## src/rtl/output_port_ext.sv

```systemverilog
// Latched WIDTH-bit output port with write/set/clear/toggle modes and a timed one-shot pulse overlay.
// Optional macro OUTPORT_OUTREG_EN adds a second output register stage on pins_out and busy.
module output_port_ext #(
    parameter int               WIDTH     = 8,
    parameter int               CNT_W     = 8,
    parameter logic [WIDTH-1:0] RESET_VAL = '0
) (
    input  logic             clk,
    input  logic             rst_n,
    input  logic             wr_en,
    input  logic [1:0]       wr_mode,
    input  logic [WIDTH-1:0] data_in,
    input  logic             pulse_start,
    input  logic [CNT_W-1:0] pulse_len,
    output logic [WIDTH-1:0] pins_out,
    output logic             busy,
    output logic             wr_drop
);

    typedef enum logic {IDLE, PULSE} state_t;

    state_t           state, state_nxt;
    logic [WIDTH-1:0] shadow, shadow_nxt;
    logic [WIDTH-1:0] pins_int, pins_nxt;
    logic [WIDTH-1:0] wr_val;
    logic [CNT_W-1:0] counter, counter_nxt;
    logic             busy_int, busy_nxt;
    logic             drop_nxt;

    always_comb begin
        case (wr_mode)
            2'b00:   wr_val = data_in;
            2'b01:   wr_val = shadow | data_in;
            2'b10:   wr_val = shadow & ~data_in;
            default: wr_val = shadow ^ data_in;
        endcase
    end

    always_comb begin
        state_nxt   = state;
        shadow_nxt  = shadow;
        pins_nxt    = pins_int;
        counter_nxt = counter;
        busy_nxt    = busy_int;
        drop_nxt    = 1'b0;
        case (state)
            IDLE: begin
                if (pulse_start) begin
                    pins_nxt    = data_in;
                    counter_nxt = (pulse_len == '0) ? CNT_W'(1) : pulse_len;
                    busy_nxt    = 1'b1;
                    state_nxt   = PULSE;
                    drop_nxt    = wr_en;
                end else if (wr_en) begin
                    shadow_nxt = wr_val;
                    pins_nxt   = wr_val;
                end
            end
            PULSE: begin
                if (wr_en) begin
                    shadow_nxt = wr_val;
                end
                drop_nxt    = pulse_start;
                counter_nxt = counter - CNT_W'(1);
                // Restore uses the post-write shadow so a write on the last edge is not lost.
                if (counter == CNT_W'(1)) begin
                    pins_nxt  = shadow_nxt;
                    busy_nxt  = 1'b0;
                    state_nxt = IDLE;
                end
            end
            default: state_nxt = IDLE;
        endcase
    end

    always_ff @(posedge clk) begin
        if (!rst_n) begin
            state    <= IDLE;
            shadow   <= RESET_VAL;
            pins_int <= RESET_VAL;
            counter  <= '0;
            busy_int <= 1'b0;
            wr_drop  <= 1'b0;
        end else begin
            state    <= state_nxt;
            shadow   <= shadow_nxt;
            pins_int <= pins_nxt;
            counter  <= counter_nxt;
            busy_int <= busy_nxt;
            wr_drop  <= drop_nxt;
        end
    end

`ifdef OUTPORT_OUTREG_EN
    logic [WIDTH-1:0] pins_q;
    logic             busy_q;

    // busy is delayed with the pins so both stay cycle-aligned at the pad.
    always_ff @(posedge clk) begin
        if (!rst_n) begin
            pins_q <= RESET_VAL;
            busy_q <= 1'b0;
        end else begin
            pins_q <= pins_int;
            busy_q <= busy_int;
        end
    end

    assign pins_out = pins_q;
    assign busy     = busy_q;
`else
    assign pins_out = pins_int;
    assign busy     = busy_int;
`endif

endmodule

```

## config.mk

```make
export PLATFORM = asap7
export DESIGN_NAME = output_port_ext
export DESIGN_NICKNAME = d
export VERILOG_FILES = /design/src/rtl/output_port_ext.sv
export SDC_FILE = /design/constraint.sdc
export NUM_CORES = 1
export LEC_CHECK = 0
export BUFFER_PORTS_ARGS = -buffer_cell BUFx2_ASAP7_75t_R
export CORE_MARGIN = 1.5
export CORE_UTILIZATION = 62
export CORNER = BC
export CTS_CLUSTER_SIZE = 25
export DETAILED_ROUTE_END_ITERATION = 10
export PLACE_DENSITY = 0.83
export SYNTH_ARGS = -nofsm -noshare
export SYNTH_HDL_FRONTEND = slang
export SYNTH_SLANG_ARGS = --single-unit
```

## constraint.sdc

```tcl
# times in ps, capacitances in fF
create_clock -name clk -period 285 [get_ports clk]
set_input_delay 57 -clock clk [delete_from_list [all_inputs] [get_ports clk]]
set_output_delay 57 -clock clk [all_outputs]
set_load 3 [all_outputs]
```

==> flow_summary.yaml, run 1 <==
status:
  run_status: "finished, final reports clean"
clocking:
  numCtsBuffers: 3
  post_cts_hold_buffer_count: 0
  clockRootBuffer: "BUFx2"
  clk_slew_on_worst_s_h_paths_ps: 37
  htree_levels: 1
  worstSkewPairLatency_ps: 39
  cts.sink_count: 27
  post-cts-setup-buffer-count: 0
  ctsResizeCount: 0
  tritoncts: "done"
  maximum_count_of_clock_buffers_along_a_single_path: 2
layout:
  postLayoutCellArea_um2: 31.2
  fillCellCount: 259
  area_growth_syn_to_layout_pct: 11.7
  final_core_util_pct: 71.9
  proportion_of_layout_cells_with_a_drive_suffix_above_1_pct: 45.7
  instances_no_fill: 306
  diodes: 0
  layout.nets: 281
logic_synthesis:
  synth_top_cell_area_share_pct: 28.2
  netlist_area_um2: 27.9
  synth.area.top_cells: "DFFHQNx1, OA21x2, OA211x2, AOI21x1, NAND2x1"
  dominant_register_cell_in_the_synthesized_netlist: "DFFHQNx1"
  synth.largest_area_cell: "DFFHQNx1"
  asr_flop_ratio_synth_pct: 0
  synth_cells: 236
  netlist_top_cells_count: "INVx1, OA21x2, DFFHQNx1, OA211x2, NAND2x1"
  yosysUniqueCellTypes: 25
  synth.net_count: 258
  postSynthRegisterBits: 27
  seq_area_frac_synth_pct: 28.2
  synth.yosys.warnings: 1
  synth.avg_cell_area_um2: 0.118
placement:
  finalWeightedCongestion: 0.494
  portBuffers: 31
  dpl-instance-area_um2: 30.6
  detailedPlacementHpwl_um: 397
  post-place-cells: 302
pwr:
  vdd_ir_drop_max_mv: 4.05
  leakage_nw: 18.3
  switchingPower_w: 0.000137
  p_clk_share_pct: 24.5
  power.internal_w: 0.000307
  swShare_pct: 30.8
  power.sequential.fraction_pct: 40.2
  combinational_fraction_of_design_power_pct: 35.3
  power-per-cell-area_nw_per_um2: 14200
routing:
  drtAntennaViolNets: 0
  average_routed_wire_per_standard_cell_um: 1.78
  via_count: 2218
  drc_errors: 0
  dr.first_iter.drc_count: 40
  number_of_iterations_in_the_first_detailed_routing_pass: 4
  avgViaCountPerCell: 7.25
  wl_um: 546
floorplan:
  initial_core_util_pct: 64.4
  count_of_pins_on_the_block_boundary: 32
  die-height_um: 9.71
  rows: 24
  core_region_area_um2: 43.4
  die_x_um: 9.71
  die_area_um2: 94.3
sta:
  timing.max_slew.rel_slack_pct: 68.8
  finClkSkew_ps: 4.19
  timing.final.crit_share_pct: 69.1
  period_needed_ps: 197
  fmax_ghz: 5.08
  setup_viol: 0
  totalNegativeSetupSlack_ps: 0
  slew_violations: 0
  finalHoldViolCount: 0
  rsz0062_at_grt: "no"
  timing_worst_slew_pin_value_ps: 99.8
grt:
  top_usage_layer: "M2"
  vias_in_the_first_global_route: 2018
  largest_net_degree_at_the_start_of_global_routing: 28
  m3_usage_pct: 13.1
  grt_first_pass_wirelength_um: 904
  overflow: 0
  globalRoutem2Util_pct: 16.7
  groute.usage.overall_pct: 7.06
  globalRoutem4Util_pct: 2.60
critical_path:
  worstRegToRegCells: 5
  required_ps: 318
  setup_slack_of_the_worst_register_to_register_path_ps: 88
  timing.critical_path.arrival_ps: 230
  timing_worst_setup_path_type: "reg -> reg"
  worst_setup_path_start_kind: "flip-flop"
  crit-reg2reg-capture: "pins_out[7]"
  sort_of_element_at_the_end_of_the_critical_path: "flip-flop"
  critical_path.reg2reg.startpoint: "counter[3]"
  path_max_fanout: 9
flow_run:
  maxCapViolations: 0
worst_hold_path:
  critical_hold_path_startpoint: "pulse_len[0]"
  hold-path-cell-count: 3
  hold_path_class: "in -> reg"
  timing.hold.worst_endpoint: "counter[0]"
[worst max-delay path by stage]
stage                      startpoint     endpoint  slack (ps)  depth (start not counted)
final                      counter[3]  pins_out[7]          88                          5
after global routing       counter[3]  pins_out[7]          82                          5
after CTS                  counter[3]  pins_out[7]          88                          5
after detailed placement   wr_mode[1]    shadow[2]          61                          6
after global placement     wr_mode[1]    shadow[1]          61                          6
after floorplan           pulse_start  pins_out[4]          87                          7
[cell families after synthesis]
logic type      Yosys count  synth area share (%)
flops                    27                  28.2
compound gates           97                  39.8
simple gates             60                  20.0
buf+inv                  48                  9.71
xor+xnor                  4                  2.30
[stage by stage]
step                total power, W  setup WS [ps]  hold slack (ps)
global placement          0.000338           61.5             46.3
CTS                       0.000445           88.3             43.5
detailed placement        0.000339           61.5             47.5
global route              0.000456           82.1             42.6
finish                    0.000443           88.2             43.8
floorplan                 0.000316           87.2             50.2
[power groups by stage]
stage	Sequential, W	Clock [W]	Combinational, W
2_1_floorplan	0.000181	0	0.000136
3_3_place_gp	0.000183	0	0.000155
3_5_place_dp	0.000183	0	0.000156
4_1_cts	0.000178	0.000110	0.000157
5_1_grt	0.000180	0.000113	0.000163
6_report	0.000178	0.000109	0.000157
[flip-flops by register name (all words and copies together), names as in the netlist]
name,cells
busy,1
counter,8
pins_out,8
shadow,8
state,1
wr_drop,1
[metal layers]
| metal | wire [um] | share of wire (%) |
|---|---|---|
| M6 | 0 | 0 |
| M5 | 19 | 3.5 |
| M3 | 244 | 45 |
| M4 | 54 | 9.9 |
| M7 | 0 | 0 |
| M2 | 227 | 42 |
[critical path, stage by stage, from the launching register on]
cell and delay, ps:
DFFHQNx1 56, AND4x1 34, AND5x2 35, OA21x2 28, OA21x2 20, OA21x2 16
[placed cells by master (no fill, tap or decap)]
master,Yosys,layout
BUFx2,11,34
INVx1,31,31
OA21x2,31,31
OA211x2,27,27
DFFHQNx1,27,27
NAND2x1,17,17
AND3x1,14,14
AOI21x1,13,13
AO21x1,11,11
OR4x1,9,9
AND2x2,8,8
NOR2x1,8,8
OA222x2,7,7
OAI21x1,5,5
XNOR2x2,3,3
BUFx3,4,3
OR3x1,2,2
XOR2x2,1,1
INVx2,1,1
AO222x2,1,1
AND4x1,1,1
AND5x2,1,1
AOI221x1,1,1
AO22x1,1,1
BUFx24,0,1
[cell type report]
type | count | area [um2] | share of cell area [%]
clock buffers | 4 | 0.656 | 2.10
inverters | 32 | 1.41 | 4.53
multi-input cells | 161 | 17.4 | 55.6
flip-flops and latches | 27 | 7.87 | 25.2
well taps | 48 | 1.40 | 4.48
repair buffers | 34 | 2.52 | 8.08
No activity file was read; power rests on OpenSTA's default activity.
==> run 2, diff against run 1 <==
--- a/config.mk
+++ b/config.mk
@@ -7,11 +7,11 @@
 export LEC_CHECK = 0
 export BUFFER_PORTS_ARGS = -buffer_cell BUFx2_ASAP7_75t_R
 export CORE_MARGIN = 1.5
-export CORE_UTILIZATION = 62
+export CORE_UTILIZATION = 52
 export CORNER = BC
 export CTS_CLUSTER_SIZE = 25
 export DETAILED_ROUTE_END_ITERATION = 10
-export PLACE_DENSITY = 0.83
+export PLACE_DENSITY = 0.74
 export SYNTH_ARGS = -nofsm -noshare
 export SYNTH_HDL_FRONTEND = slang
 export SYNTH_SLANG_ARGS = --single-unit
==> constraint.sdc (replaced) <==
# times in ps, capacitances in fF
create_clock -name clk -period 162 [get_ports clk]
set_input_delay 32.4 -clock clk [delete_from_list [all_inputs] [get_ports clk]]
set_output_delay 32.4 -clock clk [all_outputs]
set_load 3 [all_outputs]
==> run 2 against run 1 <==
The flow now finishes with violations (negative setup slack). Register-to-register slack got worse by 96 ps. Maximum frequency is 16% higher. Non-clock buffer count is 32 higher.
==> flow_summary.yaml, run 2 (same netlist as run 1, synthesis figures left out) <==
clocking:
  clockRootBuffer: "BUFx2"
  post_cts_hold_buffer_count: 0
  clk_slew_on_worst_s_h_paths_ps: 34
  maximum_count_of_clock_buffers_along_a_single_path: 2
  cts.sink_count: 27
  numCtsBuffers: 3
  htree_levels: 1
  worstSkewPairLatency_ps: 37
  tritoncts: "done"
pwr:
  power-per-cell-area_nw_per_um2: 21800
  leakage_nw: 21.2
  p_clk_share_pct: 15.0
  vdd_ir_drop_max_mv: 5.13
  power.internal_w: 0.000503
  switchingPower_w: 0.000247
  power.sequential.fraction_pct: 40.8
  swShare_pct: 32.9
  combinational_fraction_of_design_power_pct: 44.3
grt:
  grt_first_pass_wirelength_um: 955
  largest_net_degree_at_the_start_of_global_routing: 28
  groute.usage.overall_pct: 6.60
  vias_in_the_first_global_route: 2078
  overflow: 0
sta:
  fin_ws_ps: -7.75
  timing.final.crit_share_pct: 105
  timing.max_slew.rel_slack_pct: 78.1
  totalNegativeSetupSlack_ps: -47.4
  rsz0062_at_grt: "yes"
  period_needed_ps: 170
  finClkSkew_ps: 2.86
  setup_viol: 8
  timing_worst_slew_pin_value_ps: 70.0
  fmax_ghz: 5.89
  finalHoldViolCount: 0
  slew_violations: 0
worst_hold_path:
  hold_path_class: "in -> reg"
critical_path:
  sort_of_element_at_the_end_of_the_critical_path: "flip-flop"
  required_ps: 191
  timing.critical_path.arrival_ps: 199
  crit_family: "simple AND/OR/NAND/NOR gates"
  critical_path.slowest_cell: "DFFHQNx1"
  path_max_fanout: 8
  timing.critical_path.buf_inv: 1
  max_stage_delay_ps: 44
  timing_worst_setup_path_type: "reg -> reg"
  worstPathCellList: "AND4x1 -> AND5x2 -> OA21x2 -> BUFx6f -> OAI21x1 -> AOI21x1"
  worst_setup_path_start_kind: "flip-flop"
layout:
  diodes: 0
  ff_latch_area_um2: 7.87
  proportion_of_layout_cells_with_a_drive_suffix_above_1_pct: 52.4
  layout.nets: 313
  mostFrequentLayoutCells: "BUFx2, INVx1, OA21x2, OA211x2, DFFHQNx1"
  fillCellCount: 281
  final_common_cell: "BUFx2"
  multi_input_comb_area_um2: 17.4
  instances_no_fill: 342
  area_growth_syn_to_layout_pct: 23.2
floorplan:
  die-height_um: 10.3
  die_area_um2: 107
  initial_core_util_pct: 54.6
  rows: 26
  core_region_area_um2: 51.2
  die_x_um: 10.3
  count_of_pins_on_the_block_boundary: 32
placement:
  post-place-cells: 335
  finalWeightedCongestion: 0.525
  detailedPlacementHpwl_um: 440
  pre_cts_ws_ps: -6.29
  portBuffers: 31
routing:
  avgViaCountPerCell: 6.99
  wl_um: 592
  average_routed_wire_per_standard_cell_um: 1.73
  dr.first_iter.drc_count: 45
  drc_errors: 0
  via_count: 2392
  number_of_iterations_in_the_first_detailed_routing_pass: 2
  drtAntennaViolNets: 0
flow_run:
  maxCapViolations: 0
status:
  run_status: "finished, violations left"
  failed_checks: "negative setup slack"
## run 2: worst register-to-register path, stage delays in order (launching register included)
cell,delay (ps)
DFFHQNx1,44
AND4x1,29
AND5x2,27
OA21x2,26
BUFx6f,16
OAI21x1,7
AOI21x1,12
## run 2: metal layers
layer  wire [um]  vias to the layer above  track usage [%]
M3           259                      141             11.7
M4            62                       16             1.97
M6             0                        0                0
M2           250                     1278             16.4
M5            19                        0             1.85
M7             0                        -                0
M1             -                      957                -
## run 2: layout make-up
type | instances | area share, %
repair buffers | 66 | 17.2
well taps | 52 | 4.40
multi-input cells | 161 | 50.6
inverters | 32 | 4.11
clock buffers | 4 | 0.847
flip-flops and latches | 27 | 22.9
## run 2: power by group through the flow
stage / clock network (W) / registers (W) / logic (W)
after detailed placement: 0 / 0.000315 / 0.000326
after global placement: 0 / 0.000314 / 0.000325
after floorplan: 0 / 0.000318 / 0.000239
final: 0.000112 / 0.000306 / 0.000332
after CTS: 0.000111 / 0.000305 / 0.000329
after global routing: 0.000117 / 0.000307 / 0.000345
## run 2: through the flow
stage / cell area [um2] / util (%) / total power [W] / hold WS [ps]
floorplan: 28.0 / - / 0.000557 / 49.5
global placement: 33.9 / 66.2 / 0.000639 / 48.0
detailed placement: 33.9 / 66.2 / 0.000641 / 49.2
CTS: 34.2 / 66.9 / 0.000745 / 21.4
global route: 34.4 / 67.3 / 0.000769 / 20.0
finish: 34.4 / 67.3 / 0.000750 / 21.2
## run 2: what timing repair did
| item | CTS | global route |
|---|---|---|
| endpoints found under the setup margin | 8 | 9 |
| pin swaps | 9 | 1 |
| setup buffers | 1 | 2 |
| endpoints found under the hold margin | 0 | 0 |
| resized for setup | 0 | 1 |
## run 2: path summary, 6_finish.rpt
kind / start / end / slack [ps] / cells past startpoint
setup / recovery: counter[4] / pins_out[6] / -8 / 6
hold / removal: pulse_len[0] / counter[0] / 21 / 3
hold reg to reg: pins_out[6] / pins_out[6] / 50 / 3
setup reg to reg: counter[4] / pins_out[6] / -8 / 6
==> run 3, diff against run 2 <==
--- a/config.mk
+++ b/config.mk
@@ -6,12 +6,12 @@
 export NUM_CORES = 1
 export LEC_CHECK = 0
 export BUFFER_PORTS_ARGS = -buffer_cell BUFx2_ASAP7_75t_R
-export CORE_MARGIN = 1.5
-export CORE_UTILIZATION = 52
+export CORE_MARGIN = 1
+export CORE_UTILIZATION = 35
 export CORNER = BC
 export CTS_CLUSTER_SIZE = 25
 export DETAILED_ROUTE_END_ITERATION = 10
-export PLACE_DENSITY = 0.74
+export PLACE_DENSITY = 0.53
 export SYNTH_ARGS = -nofsm -noshare
 export SYNTH_HDL_FRONTEND = slang
 export SYNTH_SLANG_ARGS = --single-unit
==> run 3 against run 2 <==
The flow now finishes without violations. Critical path type unchanged. Register-to-register slack better by 9 ps. Sequential power hardly changed. Largest power group unchanged. Combinational power hardly changed. Global-route usage is 0.10 points lower.
==> flow_summary.yaml, run 3 (same netlist as run 1, synthesis figures left out) <==
status:
  run_status: "finished, final reports clean"
floorplan:
  core_region_area_um2: 76.5
  rows: 32
  die_x_um: 10.9
  die_area_um2: 120
  count_of_pins_on_the_block_boundary: 32
  initial_core_util_pct: 36.5
  die-height_um: 10.9
clocking:
  tritoncts: "done"
  maximum_count_of_clock_buffers_along_a_single_path: 2
  worstSkewPairLatency_ps: 40
  post_cts_hold_buffer_count: 0
  htree_levels: 1
  cts.sink_count: 27
  clockRootBuffer: "BUFx2"
  clk_slew_on_worst_s_h_paths_ps: 38
  numCtsBuffers: 3
pwr:
  switchingPower_w: 0.000253
  report.power.total_w: 0.000828
  power-per-cell-area_nw_per_um2: 23600
  combinational_fraction_of_design_power_pct: 39.9
  power.sequential.fraction_pct: 36.8
  leakage_nw: 21.6
  p_clk_share_pct: 23.3
  power.internal_w: 0.000576
  vdd_ir_drop_max_mv: 6.36
  swShare_pct: 30.5
critical_path:
  worstRegToRegCells: 5
  worst_setup_path_start_kind: "flip-flop"
  required_ps: 196
  timing.critical_path.arrival_ps: 195
  startpoint: "counter[3]"
  setup_slack_of_the_worst_register_to_register_path_ps: 0.9
  timing_worst_setup_path_type: "reg -> reg"
  crit-reg2reg-capture: "pins_out[3]"
  sort_of_element_at_the_end_of_the_critical_path: "flip-flop"
  path_max_fanout: 5
  critical_path.reg2reg.startpoint: "counter[3]"
layout:
  layout.nets: 312
  proportion_of_layout_cells_with_a_drive_suffix_above_1_pct: 52.2
  final_core_util_pct: 45.8
  final_common_cell: "BUFx2"
  area_growth_syn_to_layout_pct: 25.5
  diodes: 0
  mostFrequentLayoutCells: "BUFx2, OA21x2, INVx1, OA211x2, DFFHQNx1"
  instances_no_fill: 353
grt:
  groute.usage.overall_pct: 6.49
  overflow: 0
  grt_first_pass_wirelength_um: 1030
  largest_net_degree_at_the_start_of_global_routing: 28
  vias_in_the_first_global_route: 2184
placement:
  detailedPlacementHpwl_um: 447
  post-place-cells: 343
  portBuffers: 31
  finalWeightedCongestion: 0.511
sta:
  period_needed_ps: 161
  timing_worst_slew_pin_value_ps: 69.3
  finalHoldViolCount: 0
  setup_viol: 0
  timing.final.crit_share_pct: 99.4
  slew_violations: 0
  timing.max_slew.rel_slack_pct: 78.3
  fmax_ghz: 6.21
  rsz0062_at_grt: "yes"
  finClkSkew_ps: 4.04
  finalHoldWorstSlack_ps: 19.2
worst_hold_path:
  timing.hold.worst_endpoint: "counter[0]"
  hold-path-cell-count: 3
  hold_path_class: "in -> reg"
  critical_hold_path_startpoint: "pulse_len[0]"
routing:
  via_count: 2409
  average_routed_wire_per_standard_cell_um: 1.78
  dr.first_iter.drc_count: 36
  drc_errors: 0
  drtAntennaViolNets: 0
  wl_um: 629
  number_of_iterations_in_the_first_detailed_routing_pass: 3
  avgViaCountPerCell: 6.82
flow_run:
  maxCapViolations: 0
[run 3: metal layers]
metal	share of wire, %	routed length [um]	vias to the layer above	track usage, %
M1	-	-	957	-
M2	46	292	1316	16.6
M3	43	273	118	11.7
M6	0	0	0	0
M5	2.4	15	0	1.31
M7	0	0	-	0
M4	7.6	48	18	2.03
[run 3: area by class of cell]
type / instances / area (um2)
Fill cell: 424 / 41.5
Multi-Input combinational cell: 162 / 17.6
Sequential cell: 27 / 7.87
Timing Repair Buffer: 64 / 5.61
Tap cell: 64 / 1.87
Inverter: 32 / 1.41
Clock buffer: 4 / 0.656
[run 3: repair_timing]
action | 4_1_cts | 5_1_grt
setup endpoints to repair | 9 | 8
pin swaps | 0 | 4
gates cloned | 1 | 0
gates resized for setup | 1 | 1
setup buffers | 4 | 1
[run 3: critical path, stage by stage (launching register included)]
cell and delay, ps:
DFFHQNx1 44, AND4x1 28, AND5x2 27, OA21x2 22
OA21x2 18, OA21x2 15
[run 3: worst max path at each step]
| stage | to | slack, ps | cells past startpoint |
|---|---|---|---|
| 6_report | pins_out[3] | 0.9 | 5 |
| 5_1_grt | pins_out[2] | -4 | 5 |
| 4_1_cts | counter[5] | 0.2 | 6 |
| 3_5_place_dp | pins_out[2] | -10 | 5 |
| 3_3_place_gp | pins_out[3] | -9 | 5 |
| 2_1_floorplan | pins_out[0] | -21 | 6 |
[run 3: metrics by stage]
step | worst slack, ps | setup TNS, ps | cell area [um2]
2_1_floorplan | -20.9 | -154 | 28.0
3_3_place_gp | -8.51 | -86.9 | 33.7
3_5_place_dp | -10.0 | -98.3 | 33.7
4_1_cts | 0.157 | 0 | 34.9
5_1_grt | -3.69 | -22.7 | 35.1
6_report | 0.925 | 0 | 35.1
[run 3: power by group through the flow]
stage / sequential [W] / clock [W] / combinational, W
final: 0.000305 / 0.000193 / 0.000331
after global routing: 0.000306 / 0.000201 / 0.000346
after CTS: 0.000304 / 0.000195 / 0.000329
after detailed placement: 0.000314 / 0 / 0.000319
after global placement: 0.000315 / 0 / 0.000320
after floorplan: 0.000318 / 0 / 0.000239
